This run uses the IHP SG13G2 PDK with a modified .lib file. The gates' delay, capacitance and power values were changed, so the results differ from those of the original IHP SG13G2. The other PDK files (.lef, .gds, wire RC) are unchanged.

**src/rtl/audio_codec_pkg.sv**
```systemverilog
// audio_codec_pkg: shared I2S defaults, slot encoding and sample type for the codec paths
package audio_codec_pkg;
   localparam int SAMPLE_BITS = 16;
   localparam int SLOT_BITS   = 32;
   localparam int BCLK_HALF   = 16;
   typedef enum logic [1:0] {IDLE, LEFT, RIGHT} slot_e;
   typedef logic signed [SAMPLE_BITS-1:0] sample_t;
endpackage

```
**src/rtl/i2s_clock_gen.sv**
```systemverilog
// i2s_clock_gen: I2S master bit/frame clock generator with edge strobes and bit index
module i2s_clock_gen
   import audio_codec_pkg::*;
#(
   parameter int BCLK_HALF = audio_codec_pkg::BCLK_HALF,
   parameter int SLOT_BITS = audio_codec_pkg::SLOT_BITS
) (
   input  logic                         clk,
   input  logic                         rst_n,
   input  logic                         enable,
   output logic                         bclk,
   output logic                         lrck,
   output logic                         rise_stb,
   output logic                         fall_stb,
   output logic [$clog2(SLOT_BITS)-1:0] bit_idx,
   output slot_e                        slot
);
   localparam int DW = $clog2(BCLK_HALF);
   localparam int BW = $clog2(SLOT_BITS);
   logic [DW-1:0] div;
   logic          wrap;
   logic          last_bit;
   assign wrap     = div == DW'(BCLK_HALF - 1);
   assign last_bit = bit_idx == BW'(SLOT_BITS - 1);
   // strobes are registered: each is high in the first clk cycle after its bclk edge
   always_ff @(posedge clk or negedge rst_n)
      if (!rst_n) begin
         slot <= IDLE; div <= '0; bit_idx <= '0; bclk <= 1'b0; lrck <= 1'b0; rise_stb <= 1'b0; fall_stb <= 1'b0;
      end else if (!enable) begin
         slot <= IDLE; div <= '0; bit_idx <= '0; bclk <= 1'b0; lrck <= 1'b0; rise_stb <= 1'b0; fall_stb <= 1'b0;
      end else begin
         rise_stb <= slot != IDLE && wrap && !bclk;
         fall_stb <= slot != IDLE && wrap && bclk;
         if (slot == IDLE) slot <= LEFT;
         else begin
            div <= wrap ? '0 : div + 1'b1;
            if (wrap) bclk <= !bclk;
            if (wrap && bclk) begin
               bit_idx <= last_bit ? '0 : bit_idx + 1'b1;
               if (last_bit) begin
                  slot <= slot == LEFT ? RIGHT : LEFT;
                  lrck <= !lrck;
               end
            end
         end
      end
endmodule

```
**src/rtl/audio_codec_input.sv**
```systemverilog
// audio_codec_input: I2S master receive path delivering left/right ADC sample pairs over valid/ready
module audio_codec_input
   import audio_codec_pkg::*;
#(
   parameter int BCLK_HALF   = audio_codec_pkg::BCLK_HALF,
   parameter int SLOT_BITS   = audio_codec_pkg::SLOT_BITS,
   parameter int SAMPLE_BITS = audio_codec_pkg::SAMPLE_BITS
) (
   input  logic                          clk,
   input  logic                          rst_n,
   input  logic                          enable,
   output logic                          adc_bclk,
   output logic                          adc_lrck,
   input  logic                          adc_data,
   output logic signed [SAMPLE_BITS-1:0] sample_left,
   output logic signed [SAMPLE_BITS-1:0] sample_right,
   output logic                          sample_valid,
   input  logic                          sample_ready,
   output logic                          overrun,
   input  logic                          clear_overrun
);
   localparam int BW = $clog2(SLOT_BITS);
   logic                   rise_stb, fall_stb, din_q;
   logic [BW-1:0]          bit_idx;
   slot_e                  slot;
   logic [SAMPLE_BITS-1:0] shift, shadow, word;
   logic                   cap, last_cap, pair_done;
   i2s_clock_gen #(.BCLK_HALF(BCLK_HALF), .SLOT_BITS(SLOT_BITS)) u_clk (
      .clk(clk), .rst_n(rst_n), .enable(enable), .bclk(adc_bclk), .lrck(adc_lrck),
      .rise_stb(rise_stb), .fall_stb(fall_stb), .bit_idx(bit_idx), .slot(slot)
   );
   assign word      = {shift[SAMPLE_BITS-2:0], din_q};
   assign cap       = rise_stb && bit_idx >= BW'(1) && bit_idx <= BW'(SAMPLE_BITS);
   assign last_cap  = rise_stb && bit_idx == BW'(SAMPLE_BITS);
   assign pair_done = last_cap && slot == RIGHT;
   // bit 0 of each slot is the I2S delay bit; the word starts clean at every slot boundary
   always_ff @(posedge clk or negedge rst_n)
      if (!rst_n) begin
         din_q <= 1'b0; shift <= '0; shadow <= '0; sample_left <= '0; sample_right <= '0;
         sample_valid <= 1'b0; overrun <= 1'b0;
      end else begin
         din_q <= adc_data;
         if (cap) shift <= word;
         else if (fall_stb && bit_idx == '0) shift <= '0;
         if (last_cap && slot == LEFT) shadow <= word;
         if (pair_done && (!sample_valid || sample_ready)) begin
            sample_left  <= shadow;
            sample_right <= word;
            sample_valid <= 1'b1;
         end else if (sample_valid && sample_ready) sample_valid <= 1'b0;
         if (pair_done && sample_valid && !sample_ready) overrun <= 1'b1;
         else if (clear_overrun) overrun <= 1'b0;
      end
endmodule

```
**config.mk**
```make
export PLATFORM = ihp-sg13g2
export DESIGN_NAME = audio_codec_input
export DESIGN_NICKNAME = d
export VERILOG_FILES = /design/src/rtl/audio_codec_pkg.sv /design/src/rtl/i2s_clock_gen.sv /design/src/rtl/audio_codec_input.sv
export SDC_FILE = /design/constraint.sdc
export NUM_CORES = 1
export LEC_CHECK = 0
export ABC_AREA = 1
export ABC_CLOCK_PERIOD_IN_PS = 900
export BUFFER_PORTS_ARGS = -buffer_cell sg13g2_buf_2
export CAP_MARGIN = 20
export CORE_MARGIN = 22
export CORE_UTILIZATION = 45
export DETAILED_ROUTE_END_ITERATION = 10
export LIB_FILES = /design/modified/sg13g2_stdcell_typ_1p20V_25C.lib
export PLACE_DENSITY = 0.77
export SLEW_MARGIN = 20
export SYNTH_ARGS = -nofsm -noshare
export SYNTH_HDL_FRONTEND = slang
export SYNTH_HIERARCHICAL = 1
export SYNTH_SLANG_ARGS = --single-unit
```
**constraint.sdc**
```tcl
create_clock -name clk -period 0.9 [get_ports clk]
set_input_delay 0.045 -clock clk [delete_from_list [all_inputs] [get_ports clk]]
set_output_delay 0.045 -clock clk [all_outputs]
set_load 0.01 [all_outputs]
```
**ihp-sg13g2_excerpts/config.mk**
```make
# From ihp-sg13g2/config.mk (excerpt)
# A value set with ?= is a default, which the design's own settings replace.
export DONT_USE_CELLS += \
sg13g2_lgcp_1 \
sg13g2_sighold \
sg13g2_slgcp_1 \
sg13g2_dfrbp_2
export IO_PLACER_V ?= Metal2
export IO_PLACER_H ?= Metal3
export CORE_MARGIN ?= 17.5
export PLACE_DENSITY ?= 0.65
export MIN_ROUTING_LAYER    ?= Metal2
export MAX_ROUTING_LAYER    ?= Metal5
```
**ihp-sg13g2_excerpts/tech.lef**
```lef
# From ihp-sg13g2/lef/sg13g2_tech.lef (excerpt)
LAYER Metal2
  TYPE ROUTING ;
  DIRECTION VERTICAL ;
  PITCH 0.48 ;
  WIDTH 0.20 ;
END Metal2
LAYER Metal3
  TYPE ROUTING ;
  DIRECTION HORIZONTAL ;
  PITCH 0.42 ;
  WIDTH 0.20 ;
END Metal3
LAYER Metal4
  TYPE ROUTING ;
  DIRECTION VERTICAL ;
  PITCH 0.48 ;
  WIDTH 0.20 ;
END Metal4
LAYER Metal5
  TYPE ROUTING ;
  DIRECTION HORIZONTAL ;
  PITCH 0.42 ;
  WIDTH 0.20 ;
END Metal5
# From ihp-sg13g2/lef/sg13g2_stdcell.lef (excerpt)
SITE CoreSite
  CLASS CORE ;
  SIZE 0.48 BY 3.78 ;
END CoreSite
```
**ihp-sg13g2_excerpts/setRC.tcl**
```tcl
# From ihp-sg13g2/setRC.tcl (excerpt)
# kohm/um and pF/um, for estimates until the routed wires are extracted.
set_layer_rc -layer Metal2 -resistance 2.53519E-03 -capacitance 1.69121E-04
set_layer_rc -layer Metal3 -resistance 1.54329E-03 -capacitance 1.82832E-04
set_layer_rc -layer Metal4 -resistance 6.31424E-04 -capacitance 1.66454E-04
set_layer_rc -layer Metal5 -resistance 6.84051E-04 -capacitance 8.57431E-05
set_wire_rc -signal -resistance 2.07259E-03 -capacitance 1.73072E-04
set_wire_rc -clock -resistance 2.48603E-03 -capacitance 1.44812E-04
```
**ihp-sg13g2_excerpts/modified/cells.lib**
```liberty
/* modified .lib (not the original values) */
/* An excerpt, not the whole library; the values are the modified ones that the flow read. Cells:
   for some kinds of gate, the type with the most total area after synthesis of the first run. Some
   cells of the worst setup path after synthesis of the first run are included. Some of that path's
   arcs have their delay table, with only the index points near the path's slews and loads. Further
   tables are examples, with their first few index points only. Everything else is left out. */
/* /design/modified/sg13g2_stdcell_typ_1p20V_25C.lib (modified) */
library (sg13g2_stdcell_typ_1p20V_25C) {
  delay_model : table_lookup;
  capacitive_load_unit (1,pf);
  leakage_power_unit : "1pW";
  time_unit : "1ns";
  voltage_unit : "1V";
  input_threshold_pct_fall : 50;
  input_threshold_pct_rise : 50;
  nom_voltage : 1.2;
  output_threshold_pct_fall : 50;
  output_threshold_pct_rise : 50;
  slew_lower_threshold_pct_fall : 20;
  slew_lower_threshold_pct_rise : 20;
  slew_upper_threshold_pct_fall : 80;
  slew_upper_threshold_pct_rise : 80;
  power_lut_template (POWER_7x7ds1) {
    variable_1 : input_transition_time;
    variable_2 : total_output_net_capacitance;
  }
  lu_table_template (TIMING_DELAY_7x7ds1) {
    variable_1 : input_net_transition;
    variable_2 : total_output_net_capacitance;
  }
  power_lut_template (passive_POWER_7x1ds1) {
    variable_1 : input_transition_time;
  }
  cell (sg13g2_a21oi_1) {
    area : 9.072;
    cell_leakage_power : 194.611;
    pin (Y) {
      direction : "output";
      function : "!((A1*A2)+B1)";
      timing () {
        related_pin : "A1";
        timing_sense : negative_unate;
        timing_type : combinational;
        cell_rise (TIMING_DELAY_7x7ds1) {
          index_1 ("0.0186, 0.0966");
          index_2 ("0.001, 0.0234");
          values ( \
            "0.0440956, 0.167981", \
            "0.0682889, 0.198492" \
          );
        }
      }
    }
    pin (A1) {
      direction : "input";
      capacitance : 0.002381;
    }
    pin (A2) {
      direction : "input";
      capacitance : 0.0024091;
    }
    pin (B1) {
      direction : "input";
      capacitance : 0.00227385;
    }
  }
  cell (sg13g2_and2_1) {
    area : 9.072;
    pin (X) {
      direction : "output";
      function : "(A*B)";
      timing () {
        related_pin : "A";
        timing_sense : positive_unate;
        timing_type : combinational;
        cell_rise (TIMING_DELAY_7x7ds1) {
          index_1 ("0.0186, 0.0966");
          index_2 ("0.001, 0.0234, 0.039");
          values ( \
            "0.0437563, 0.0891541, 0.117998", \
            "0.0650016, 0.111042, 0.139836" \
          );
        }
      }
    }
    pin (A) {
      direction : "input";
      capacitance : 0.00183064;
    }
    pin (B) {
      direction : "input";
      capacitance : 0.00182601;
    }
  }
  cell (sg13g2_and3_1) {
    area : 12.7008;
    cell_leakage_power : 266.925;
    pin (X) {
      direction : "output";
      function : "(A*B*C)";
    }
    pin (A) {
      direction : "input";
      capacitance : 0.00182572;
    }
    pin (B) {
      direction : "input";
      capacitance : 0.00181038;
    }
    pin (C) {
      direction : "input";
      capacitance : 0.00181619;
    }
  }
  cell (sg13g2_buf_2) {
    area : 9.072;
    cell_leakage_power : 493.802;
    pin (X) {
      direction : "output";
      function : "A";
    }
    pin (A) {
      direction : "input";
      capacitance : 0.00180729;
    }
  }
  cell (sg13g2_buf_4) {
    area : 14.5152;
    pin (X) {
      direction : "output";
      function : "A";
      timing () {
        related_pin : "A";
        timing_sense : positive_unate;
        timing_type : combinational;
        cell_fall (TIMING_DELAY_7x7ds1) {
          index_1 ("0.0186, 0.0966, 0.174");
          index_2 ("0.001, 0.0936");
          values ( \
            "0.0505801, 0.102583", \
            "0.0808745, 0.133695", \
            "0.100865, 0.155375" \
          );
        }
      }
    }
    pin (A) {
      direction : "input";
      capacitance : 0.00255448;
    }
  }
  cell (sg13g2_dfrbpq_1) {
    area : 48.9888;
    cell_leakage_power : 714.722;
    pin (Q) {
      direction : "output";
      function : "IQ";
      timing () {
        related_pin : "CLK";
        timing_sense : non_unate;
        timing_type : rising_edge;
        cell_fall (TIMING_DELAY_7x7ds1) {
          index_1 ("0.0186, 0.0966, 0.174");
          index_2 ("0.001, 0.0234");
          values ( \
            "0.168171, 0.227939", \
            "0.209164, 0.26907", \
            "0.236723, 0.296597" \
          );
        }
      }
    }
    pin (CLK) {
      direction : "input";
      capacitance : 0.00188338;
      internal_power () {
        rise_power (passive_POWER_7x1ds1) {
          index_1 ("0.0186, 0.0966");
          values ( \
            "0.0115991, 0.0111935" \
          );
        }
      }
    }
    pin (D) {
      direction : "input";
      capacitance : 0.000965342;
    }
    pin (RESET_B) {
      direction : "input";
      capacitance : 0.00345893;
    }
    ff (IQ,IQN) {
      clear : "RESET_B'";
      clocked_on : "CLK";
      next_state : "D";
    }
  }
  cell (sg13g2_inv_1) {
    area : 5.4432;
    cell_leakage_power : 95.1348;
    pin (Y) {
      direction : "output";
      function : "!(A)";
      timing () {
        related_pin : "A";
        timing_sense : negative_unate;
        timing_type : combinational;
        cell_rise (TIMING_DELAY_7x7ds1) {
          index_1 ("0.0186, 0.0966, 0.174");
          index_2 ("0.001, 0.0234");
          values ( \
            "0.0187139, 0.0772562", \
            "0.0362484, 0.115915", \
            "0.045008, 0.146537" \
          );
        }
      }
    }
    pin (A) {
      direction : "input";
      capacitance : 0.00235131;
    }
  }
  cell (sg13g2_nand2_2) {
    area : 10.8864;
    cell_leakage_power : 205.562;
    pin (Y) {
      direction : "output";
      function : "!(A*B)";
      timing () {
        related_pin : "A";
        timing_sense : negative_unate;
        timing_type : combinational;
        cell_rise (TIMING_DELAY_7x7ds1) {
          index_1 ("0.0186, 0.0966, 0.174");
          index_2 ("0.001, 0.0468");
          values ( \
            "0.0210581, 0.0892939", \
            "0.0401411, 0.133233", \
            "0.0493615, 0.167852" \
          );
        }
        cell_fall (TIMING_DELAY_7x7ds1) {
          index_1 ("0.0186, 0.0966");
          index_2 ("0.001, 0.0468");
          values ( \
            "0.0285918, 0.132342", \
            "0.0501241, 0.174982" \
          );
        }
      }
      timing () {
        related_pin : "B";
        timing_sense : negative_unate;
        timing_type : combinational;
        cell_fall (TIMING_DELAY_7x7ds1) {
          index_1 ("0.0186, 0.0966");
          index_2 ("0.001, 0.0468, 0.078");
          values ( \
            "0.034546, 0.137181, 0.205667", \
            "0.0590762, 0.175258, 0.244482" \
          );
        }
      }
      internal_power () {
        related_pin : "B";
        rise_power (POWER_7x7ds1) {
          index_1 ("0.0186, 0.0966, 0.174");
          index_2 ("0.001, 0.0468");
          values ( \
            "0.00529589, 0.00575366", \
            "0.00490943, 0.00537673", \
            "0.00527788, 0.00527298" \
          );
        }
      }
    }
    pin (A) {
      direction : "input";
      capacitance : 0.00385822;
    }
    pin (B) {
      direction : "input";
      capacitance : 0.00394206;
    }
  }
  cell (sg13g2_nor2_1) {
    area : 7.2576;
    cell_leakage_power : 187.407;
    pin (Y) {
      direction : "output";
      function : "!(A+B)";
    }
    pin (A) {
      direction : "input";
      capacitance : 0.00270621;
    }
    pin (B) {
      direction : "input";
      capacitance : 0.00259796;
    }
  }
  cell (sg13g2_nor2_2) {
    area : 10.8864;
    pin (Y) {
      direction : "output";
      function : "!(A+B)";
      timing () {
        related_pin : "B";
        timing_sense : negative_unate;
        timing_type : combinational;
        cell_rise (TIMING_DELAY_7x7ds1) {
          index_1 ("0.0186, 0.0966");
          index_2 ("0.001, 0.0234, 0.039");
          values ( \
            "0.0375837, 0.120174, 0.17542", \
            "0.0624177, 0.161223, 0.217709" \
          );
        }
      }
    }
    pin (A) {
      direction : "input";
      capacitance : 0.00516495;
    }
    pin (B) {
      direction : "input";
      capacitance : 0.00498784;
    }
  }
  cell (sg13g2_o21ai_1) {
    area : 9.072;
    cell_leakage_power : 300.137;
    pin (Y) {
      direction : "output";
      function : "!((A1+A2)*B1)";
      timing () {
        related_pin : "A1";
        timing_sense : negative_unate;
        timing_type : combinational;
        cell_rise (TIMING_DELAY_7x7ds1) {
          index_1 ("0.0186, 0.0966, 0.174");
          index_2 ("0.001, 0.0234, 0.039");
          values ( \
            "0.0802098, 0.268352, 0.397181", \
            "0.114418, 0.307238, 0.436406", \
            "0.136661, 0.340518, 0.470159" \
          );
        }
      }
      internal_power () {
        related_pin : "B1";
        rise_power (POWER_7x7ds1) {
          index_1 ("0.0186, 0.0966, 0.174");
          index_2 ("0.001, 0.0234, 0.039");
          values ( \
            "0.00172614, 0.00224959, 0.00224182", \
            "0.00156982, 0.00200902, 0.00204874", \
            "0.00172095, 0.00186158, 0.00200056" \
          );
        }
      }
    }
    pin (A1) {
      direction : "input";
      capacitance : 0.00259609;
    }
    pin (A2) {
      direction : "input";
      capacitance : 0.00257226;
    }
    pin (B1) {
      direction : "input";
      capacitance : 0.00247142;
    }
  }
  cell (sg13g2_or2_1) {
    area : 9.072;
    cell_leakage_power : 211.407;
    pin (X) {
      direction : "output";
      function : "(A+B)";
      timing () {
        related_pin : "A";
        timing_sense : positive_unate;
        timing_type : combinational;
        cell_rise (TIMING_DELAY_7x7ds1) {
          index_1 ("0.0186, 0.0966");
          index_2 ("0.001, 0.0234");
          values ( \
            "0.047348, 0.102766", \
            "0.0785655, 0.134424" \
          );
        }
      }
    }
    pin (A) {
      direction : "input";
      capacitance : 0.00175281;
    }
    pin (B) {
      direction : "input";
      capacitance : 0.00163096;
    }
  }
}
```
Results with the modified .lib:
Use of the excerpt's cells after synthesis of the first run.
Instances and area: dfrbpq_1 (count 81, area 3968.1 µm²); nand2_2 (count 64, area 696.7 µm²); o21ai_1 (count 19, area 172.4 µm²); inv_1 (count 29, area 157.9 µm²); a21oi_1 (count 9, area 81.6 µm²); nor2_1 (count 9, area 65.3 µm²); buf_2 (count 7, area 63.5 µm²); buf_4 (count 3, area 43.5 µm²); nor2_2 (count 4, area 43.5 µm²); and3_1 (count 3, area 38.1 µm²); and2_1 (count 3, area 27.2 µm²); or2_1 (count 1, area 9.1 µm²); types not in the excerpt (9) (count 155, area 1291.9 µm²); all cells (count 387, area 6658.8 µm²).

Cell delays on the worst setup path before layout of the first run. OpenSTA, ideal clock, no wires.

Path type: flip-flop to flip-flop. Launch clock arrival: 0.0000 ns.

Arcs: dfrbpq_1 (timing arc CLK -> Q, edge in and out rise -> fall, input transition 0.0000 ns, load capacitance 0.0168 pF, cell delay 0.2007 ns); nor2_2 (timing arc A -> Y, edge in and out fall -> rise, input transition 0.0653 ns, load capacitance 0.0084 pF, cell delay 0.0930 ns); nand2_2 (timing arc B -> Y, edge in and out rise -> fall, input transition 0.0692 ns, load capacitance 0.0068 pF, cell delay 0.0646 ns); nor2_2 (timing arc B -> Y, edge in and out fall -> rise, input transition 0.0424 ns, load capacitance 0.0058 pF, cell delay 0.0638 ns); and2_1 (timing arc A -> X, edge in and out rise -> rise, input transition 0.0556 ns, load capacitance 0.0060 pF, cell delay 0.0641 ns); buf_8 (timing arc A -> X, edge in and out rise -> rise, input transition 0.0258 ns, load capacitance 0.0156 pF, cell delay 0.0527 ns); nand2_2 (timing arc A -> Y, edge in and out rise -> fall, input transition 0.0176 ns, load capacitance 0.0132 pF, cell delay 0.0559 ns); buf_4 (timing arc A -> X, edge in and out fall -> fall, input transition 0.0564 ns, load capacitance 0.0379 pF, cell delay 0.0862 ns); nand2_2 (timing arc A -> Y, edge in and out fall -> rise, input transition 0.0358 ns, load capacitance 0.0039 pF, cell delay 0.0300 ns); nand2_2 (timing arc A -> Y, edge in and out rise -> fall, input transition 0.0296 ns, load capacitance 0.0010 pF, cell delay 0.0316 ns).

Arrival time: 0.7425 ns. Data required time: 0.7720 ns. Setup slack: 0.0295 ns.

Results with the modified .lib:
==> results.sh, run 1 <==
export IMPL_ioPinCount=42
export IMPL_fin_setup_tns_ps=-523
export IMPL_syn_inst=387
export IMPL_cellLeakagePower_nw=698
export IMPL_yosys_warnings=4
export IMPL_numPortBuffers=41
export IMPL_grt_usage_pct=5.55
export IMPL_route_metal3_wl_mm=4.73
export IMPL_fanout_violations=1
export IMPL_cts_sinks=81
export IMPL_synth_top_cell_area_share_pct=59.6
export IMPL_finalNetCount=511
export IMPL_antenna_found_initial=0
export IMPL_die_x_um=166
export IMPL_crit_type="reg2reg"
export IMPL_yosysUniqueCellTypes=21
export IMPL_hold_viol_final=0
export IMPL_cp_required_ps=980
export IMPL_wl_per_cell_um=22.2
export IMPL_ant_nets=0
export IMPL_yosysSeqAreaShare_pct=59.6
export IMPL_fillers=755
export IMPL_drive_above_1_share_pct=37.3
export IMPL_seq_area_um2=3980
export IMPL_tightest_slew_ps=138
export IMPL_fin_crit_sh_pct=106
export IMPL_hpwl_mm=8.28
export IMPL_yosys_area_share_simple_pct=30.5
export IMPL_maxSlewViolCount=0
export IMPL_h_tree_depth=4
export IMPL_end_kind="flip-flop"
export IMPL_power_density_nw_per_um2=957
export IMPL_num_vias=2918
export IMPL_finalWorstSetupSlack_ps=-53.2
export IMPL_grt_setup_unrepaired="yes"
export IMPL_antenna_cells=0
export IMPL_cts_buffers=17
export IMPL_fin_crit_ps=953
export IMPL_fmax_mhz=1050
export IMPL_min_path_type="in2reg"
export IMPL_die_area_um2=27400
export IMPL_fin_hold_ws_ps=12.6
export IMPL_multi_input_area_um2=2330
export IMPL_synth_comb_area_leader="simple AND/OR/NAND/NOR gates"
export IMPL_grt_overflow=0
export IMPL_startpoint_type="flip-flop"
export IMPL_placed_cells=469
export IMPL_drc=0
export IMPL_dr_pass1_iters=5
export IMPL_synth_area_per_cell_um2=17.2
export IMPL_clock_skew_ps=3.59
export IMPL_wl_metal2_mm=6.44
export IMPL_relSlewSlack_pct=94.5
export IMPL_gp_congestion=0.505
export IMPL_violations="fanout limit, setup timing"
export IMPL_syn2layout_area_growth_pct=26.0
export IMPL_synth_compound_area_share_pct=4.03
export IMPL_insertion_delay_ps=220
export IMPL_grt_pass1_vias=2818
export IMPL_core_area_um2=14700
export IMPL_cts_tree="done"
export IMPL_cap_violations=0
export IMPL_fin_cells=518
export IMPL_fp_dieH_um=166
export IMPL_rows=32
export IMPL_yosys_top_cells_area="dfrbpq_1, nand2_2, nand2_1"
export IMPL_peakVddDrop_uv=14600
export IMPL_cp_max_fo=6
export IMPL_final_common_cell="dfrbpq_1"
export IMPL_synth_area_mux_share_pct=0
export IMPL_status="finished, violations left"
export IMPL_final_cell_mix="dfrbpq_1, nand2_2, buf_2"
export IMPL_wirelength_mm=11.5
export IMPL_grt_first_pass_wirelength_mm=17.8
export IMPL_power_total_mw=8.03
export IMPL_synth_xor_area_share_pct=0
export IMPL_arrival_ps=1030
export IMPL_cts_clk_slew_worst_paths_ps=20
export IMPL_final_setup_viol_count=41
export IMPL_synth_seq_cells=81
export IMPL_drt_vias_per_instance=5.63
export IMPL_start_util_pct=45.3
export IMPL_clockRootBuffer="buf_4"
export IMPL_synth_top_area_cell="dfrbpq_1"
export IMPL_synthesis_area_um2=6660
export IMPL_syn_nets=393
export IMPL_tap_cells=0
export IMPL_drt_initial_drc_count=138
export IMPL_max_clock_path_buffers=2
export IMPL_grt_max_degree=17
export IMPL_pre_cts_slack_ps=-34.4
export IMPL_routed_wl_metal4_um=349
[final cells by class]
type	count	area share, %
Clock buffer	32	6.29
Timing Repair Buffer	119	16.4
Multi-Input combinational cell	254	27.8
Inverter	32	2.16
Sequential cell	81	47.4
[power by group]
part           switching, mW  internal, mW  total (mW)
Combinational         0.0797        0.0618       0.142
Clock                  0.757          1.95        2.71
Sequential            0.0129          5.16        5.18
[stage by stage]
stage / area [µm²] / util, %
6_report: 8390 / 57.1
5_1_grt: 8390 / 57.1
4_1_cts: 7920 / 53.9
3_5_place_dp: 7280 / 49.5
3_3_place_gp: 7280 / 49.5
2_1_floorplan: 6660 / -
[sequential cells by signal, summed over array words and instances, names as in the netlist, 2 cells and up]
name / cells
sample_left: 16
u_clk/div: 4
shadow: 16
shift: 15
u_clk/bit_idx: 5
sample_right: 16
u_clk/slot: 2
[cell families after synthesis]
logic type             after synthesis
AND/OR/NAND/NOR                    225
flip-flops                          81
buffers and inverters               52
AO/OA/AOI/OAI                       29
[per-layer routing]
| layer | part of all wire [%] | GRT usage, % | vias up |
|---|---|---|---|
| Metal1 | - | - | 1552 |
| Metal2 | 56 | 14.6 | 1300 |
| Metal3 | 41 | 8.33 | 66 |
| Metal4 | 3.0 | 0 | 0 |
| Metal5 | 0 | 0 | - |
[cells in the mapped netlist]
library cell and n:
a21oi_1 9, a21oi_2 1, and2_1 3, and3_1 3, buf_1 8, buf_2 7
buf_4 3, buf_8 2, dfrbpq_1 81, inv_1 29, inv_2 3, nand2_1 76
nand2_2 64, nand2b_1 3, nand3_1 60, nand4_1 1, nor2_1 9, nor2_2 4
nor3_2 1, o21ai_1 19, or2_1 1
[worst max-delay path: stages, from the launching register on]
cell	delay (ps)
dfrbpq_1	190
nor2_2	80
nand2_2	70
nor2_2	60
buf_1	60
nand2_2	110
buf_1	90
buf_8	60
o21ai_1	90
[final timing paths]
path	from	to	slack [ps]	cells past startpoint
min in group asynchronous	rst_n	sample_right[3]	20	1
min	enable	u_clk/div[2]	10	3
max in group asynchronous	rst_n	sample_right[10]	540	3
max reg2reg	u_clk/bit_idx[0]	shadow[4]	-50	8
max	u_clk/bit_idx[0]	shadow[4]	-50	8
min reg2reg	sample_right[9]	sample_right[9]	290	2
[repair_timing]
action / CTS / global route
pin swaps: 1 / 18
hold buffers: 2 / 0
endpoints found under the setup margin: 35 / 73
setup buffers: 5 / 11
gates resized for setup: 11 / 56
endpoints found under the hold margin: 2 / 0
Power figures use the tool's default switching activity.
==> inputs of run 2 (changes only) <==
BUFFER_PORTS_ARGS = unset   (was -buffer_cell sg13g2_buf_2)
CAP_MARGIN = unset   (was 20)
DONT_BUFFER_PORTS = 1   (was unset)
PLACE_DENSITY = 0.74   (was 0.77)
Results with the modified .lib:
==> results.sh, run 2 (synthesis gave the netlist of run 1 again) <==
export IMPL_status="finished, violations left"
export IMPL_violations="fanout limit, setup timing"
export IMPL_drt_vias_per_instance=5.86
export IMPL_gp_congestion=0.496
export IMPL_fin_crit_ps=947
export IMPL_cts_buffers=17
export IMPL_cap_violations=0
export IMPL_drive_above_1_share_pct=32.4
export IMPL_finalNetCount=462
export IMPL_cp_slowest_stage_delay_ps=190
export IMPL_fin_setup_tns_ps=-66.1
export IMPL_antenna_found_initial=0
export IMPL_place_area_um2=6820
export IMPL_final_common_cell="dfrbpq_1"
export IMPL_hold_end="u_clk/lrck"
export IMPL_fin_crit_sh_pct=105
export IMPL_core_area_um2=14700
export IMPL_grt_usage_pct=5.13
export IMPL_syn2layout_area_growth_pct=19.8
export IMPL_numPortBuffers=0
export IMPL_die_x_um=166
export IMPL_routed_wl_metal4_um=301
export IMPL_pre_cts_slack_ps=-23.8
export IMPL_route_top_layer_used="Metal4"
export IMPL_fillers=769
export IMPL_cp_max_fo=5
export IMPL_cellLeakagePower_nw=716
export IMPL_arrival_ps=1010
export IMPL_clockRootBuffer="buf_4"
export IMPL_ant_nets=0
export IMPL_route_metal3_wl_mm=4.69
export IMPL_grt_max_degree=54
export IMPL_final_setup_viol_count=7
export IMPL_hpwl_mm=7.45
export IMPL_wl_per_cell_um=23.8
export IMPL_fin_cells=469
export IMPL_cp_buffers_inverters=3
export IMPL_finalWorstSetupSlack_ps=-46.9
export IMPL_cp_depth=8
export IMPL_peakVddDrop_uv=15200
export IMPL_clock_skew_ps=2.86
export IMPL_start_util_pct=45.3
export IMPL_min_path_type="in2reg"
export IMPL_insertion_delay_ps=220
export IMPL_grt_pass1_vias=2661
export IMPL_drc=0
export IMPL_post_route_util_pct=54.3
export IMPL_power_density_nw_per_um2=1000
export IMPL_crit_chain="nor2_2 > nand2_2 > nor2_2 > buf_1 > nand2_2 > buf_8 > buf_2 > o21ai_1"
export IMPL_final_cell_mix="dfrbpq_1, nand2_2, nand2_1"
export IMPL_tap_cells=0
export IMPL_die_area_um2=27400
export IMPL_drt_initial_drc_count=176
export IMPL_holdCritStartpoint="enable"
export IMPL_cp_slowest_cell="dfrbpq_1"
export IMPL_rows=32
export IMPL_hold_viol_final=0
export IMPL_path_delay_family="simple AND/OR/NAND/NOR gates"
export IMPL_r2r_end="shadow[3]"
export IMPL_ioPinCount=42
export IMPL_cp_required_ps=960
export IMPL_fanout_violations=2
export IMPL_hold_depth=3
export IMPL_reg2reg_slack_ps=-50
export IMPL_dr_pass1_iters=4
export IMPL_h_tree_depth=4
export IMPL_startpoint_type="flip-flop"
export IMPL_reg2reg_from="u_clk/bit_idx[2]"
export IMPL_wirelength_mm=11.2
export IMPL_power_total_mw=8.00
export IMPL_end_kind="flip-flop"
export IMPL_num_vias=2746
export IMPL_antenna_cells=0
export IMPL_relSlewSlack_pct=93.1
export IMPL_grt_setup_unrepaired="yes"
export IMPL_grt_first_pass_wirelength_mm=16.3
export IMPL_tightest_slew_ps=173
export IMPL_fmax_mhz=1060
export IMPL_max_clock_path_buffers=2
export IMPL_cts_sinks=81
export IMPL_fin_area_um2=7970
export IMPL_fin_hold_ws_ps=11.2
export IMPL_maxSlewViolCount=0
export IMPL_reg_top3="sample_left x16, sample_right x16, shadow x16"
export IMPL_crit_type="reg2reg"
export IMPL_wl_metal2_mm=6.17
export IMPL_reg2regPathDepth=8
export IMPL_cts_clk_slew_worst_paths_ps=20
export IMPL_grt_overflow=0
export IMPL_placed_cells=415
export IMPL_fp_dieH_um=166
export IMPL_cts_tree="done"
## run 2: final cells by class
type                       instances  area [µm²]  area share, %
clock buffer                      32         528           6.62
multi-input combinational        254        2330           29.2
timing repair buffer              70         962           12.1
inverter                          32         180           2.25
sequential                        81        3980           49.9
## run 2: worst max path at each step
stage | slack [ps] | endpoint | start
3_5_place_dp | -20 | sample_right[13] | u_clk/bit_idx[0]
4_1_cts | -7 | sample_right[13] | u_clk/bit_idx[2]
5_1_grt | -110 | shadow[3] | u_clk/bit_idx[2]
2_1_floorplan | 30 | sample_left[0] | u_clk/bit_idx[0]
3_3_place_gp | 10 | sample_left[5] | u_clk/bit_idx[0]
6_report | -50 | shadow[3] | u_clk/bit_idx[2]
## run 2: what timing repair did
item | CTS | global route
resized for setup | 4 | 56
pin swaps | 2 | 15
endpoints found under the setup margin | 22 | 71
hold buffers | 4 | 1
setup buffers | 0 | 12
hold endpoints to repair | 38 | 52
## run 2: report_power, final
part | switching, mW | internal, mW
sequential | 0.0165 | 5.16
combinational | 0.0704 | 0.0564
clock | 0.736 | 1.95
total | 0.823 | 7.17
## run 2: worst register-to-register path: stages (launching register included)
cell	delay (ps)
dfrbpq_1	190
nor2_2	80
nand2_2	60
nor2_2	70
buf_1	60
nand2_2	70
buf_8	80
buf_2	60
o21ai_1	120
## run 2: routing by layer
metal,GRT usage [%],vias to the layer above
Metal1,-,1458
Metal4,0,0
Metal2,13.1,1230
Metal3,8.04,58
Metal5,0,-
==> inputs of run 3 (changes only) <==
MAX_ROUTING_LAYER = Metal4   (was unset)
Results with the modified .lib:
==> results.sh, run 3 (synthesis gave the netlist of run 1 again) <==
export IMPL_reg2regPathDepth=8
export IMPL_syn2layout_area_growth_pct=19.8
export IMPL_cap_violations=0
export IMPL_hold_depth=3
export IMPL_cp_required_ps=960
export IMPL_pwr_share_seq_pct=64.7
export IMPL_antenna_cells=0
export IMPL_drive_above_1_share_pct=32.4
export IMPL_fmax_mhz=1060
export IMPL_final_common_cell="dfrbpq_1"
export IMPL_fin_crit_sh_pct=105
export IMPL_cts_clk_slew_worst_paths_ps=20
export IMPL_antenna_found_initial=0
export IMPL_rows=32
export IMPL_drt_initial_drc_count=142
export IMPL_startpoint_type="flip-flop"
export IMPL_cellLeakagePower_nw=716
export IMPL_place_area_um2=6820
export IMPL_gp_congestion=0.611
export IMPL_cts_buffers=17
export IMPL_grt_usage_pct=7.13
export IMPL_numPortBuffers=0
export IMPL_clockRootBuffer="buf_4"
export IMPL_crit_type="reg2reg"
export IMPL_cp_slowest_cell="dfrbpq_1"
export IMPL_fin_crit_ps=945
export IMPL_final_cell_mix="dfrbpq_1, nand2_2, nand2_1"
export IMPL_max_clock_path_buffers=2
export IMPL_worstSetupEndpoint="shadow[3]"
export IMPL_relSlewSlack_pct=93.1
export IMPL_h_tree_depth=4
export IMPL_final_setup_viol_count=6
export IMPL_die_area_um2=27400
export IMPL_power_density_nw_per_um2=1000
export IMPL_tightest_slew_ps=172
export IMPL_core_area_um2=14700
export IMPL_end_kind="flip-flop"
export IMPL_die_x_um=166
export IMPL_switching_share_pct=10.3
export IMPL_cp_max_fo=5
export IMPL_ioPinCount=42
export IMPL_peakVddDrop_uv=15300
export IMPL_cts_tree="done"
export IMPL_grt_setup_unrepaired="yes"
export IMPL_clock_skew_ps=2.86
export IMPL_wirelength_mm=11.2
export IMPL_drc=0
export IMPL_fin_hold_ws_ps=10.4
export IMPL_dr_pass1_iters=4
export IMPL_grt_first_pass_wirelength_mm=16.4
export IMPL_grt_max_degree=54
export IMPL_clock_power_share_pct=33.7
export IMPL_crit_chain="nor2_2 > nand2_2 > nor2_2 > buf_1 > nand2_2 > buf_8 > buf_2 > o21ai_1"
export IMPL_cp_slowest_stage_delay_ps=190
export IMPL_fanout_violations=2
export IMPL_tap_cells=0
export IMPL_p_sw_uw=827
export IMPL_insertion_delay_ps=220
export IMPL_grt_overflow=0
export IMPL_reg2reg_from="u_clk/bit_idx[2]"
export IMPL_startpoint="u_clk/bit_idx[2]"
export IMPL_hpwl_mm=7.45
export IMPL_hold_viol_final=0
export IMPL_p_int_mw=7.17
export IMPL_start_util_pct=45.3
export IMPL_arrival_ps=1010
export IMPL_wl_per_cell_um=23.8
export IMPL_cts_sinks=81
export IMPL_drt_vias_per_instance=5.88
export IMPL_reg_top3="sample_left x16, sample_right x16, shadow x16"
export IMPL_status="finished, violations left"
export IMPL_r2r_end="shadow[3]"
export IMPL_finalWorstSetupSlack_ps=-44.8
export IMPL_maxSlewViolCount=0
export IMPL_power_frac_comb_pct=1.6
export IMPL_violations="fanout limit, setup timing"
export IMPL_grt_pass1_vias=2670
export IMPL_min_path_type="in2reg"
export IMPL_ant_nets=0
export IMPL_num_vias=2759
export IMPL_finalNetCount=462
export IMPL_reg2reg_slack_ps=-40
export IMPL_fp_dieH_um=166
export IMPL_fin_area_um2=7970
-- run 3: cell counts in the layout (fill, tap and decap cells not counted) --
No cell type changed its count.
-- run 3: routing by layer --
| layer | vias up | wire, µm | global-route usage (%) |
|---|---|---|---|
| Metal1 | 1456 | - | - |
| Metal2 | 1256 | 6240 | 13.1 |
| Metal3 | 47 | 4700 | 8.05 |
| Metal4 | 0 | 225 | 0 |
| Metal5 | - | 0 | - |
-- run 3: stage by stage --
stage	setup WS, ps	util, %	cells	TNS [ps]	power, mW
after detailed placement	-23.8	46.5	415	-140	5.27
after global placement	10.6	46.5	415	0	5.27
after global routing	-106	54.3	469	-2690	8.20
after CTS	-7.09	50.6	451	-15.0	8.00
final	-44.8	54.3	469	-63.8	8.00
after floorplan	29.5	-	387	0	5.26
-- run 3: power by group through the flow --
| stage | Clock (mW) | Combinational, mW | Sequential [mW] |
|---|---|---|---|
| 2_1_floorplan | 0 | 0.0544 | 5.21 |
| 3_3_place_gp | 0 | 0.0555 | 5.21 |
| 3_5_place_dp | 0 | 0.0580 | 5.21 |
| 4_1_cts | 2.74 | 0.0836 | 5.18 |
| 5_1_grt | 2.88 | 0.142 | 5.18 |
| 6_report | 2.69 | 0.127 | 5.18 |
-- run 3: area by class of cell --
class / instances / area, µm²
inverters: 32 / 180
clock buffers: 32 / 528
multi-input cells: 254 / 2330
repair buffers: 70 / 962
flip-flops and latches: 81 / 3980
fillers: 769 / 6720
-- run 3: what timing repair did --
item	in CTS	in global routing
hold buffers	4	1
endpoints found under the hold margin	38	52
cloned	0	0
resized for setup	4	56
pin swaps	2	15
setup buffers	0	12
endpoints found under the setup margin	22	71
-- run 3: critical path: cells and delay by family (launching register included) --
family / cells / cell delay [ps]
buffers and inverters: 3 / 190
AOI/OAI and AO/OA: 1 / 120
and+or+nand+nor: 4 / 280
DFF: 1 / 190
-- run 3: how the worst min path moves through the flow --
stage / startpoint / endpoint / slack, ps
floorplan: adc_data / din_q / 80
global placement: adc_data / din_q / 80
detailed placement: adc_data / din_q / 80
CTS: rst_n / sample_right[4] / -30
global route: rst_n / u_clk/lrck / 8
finish: enable / u_clk/lrck / 10
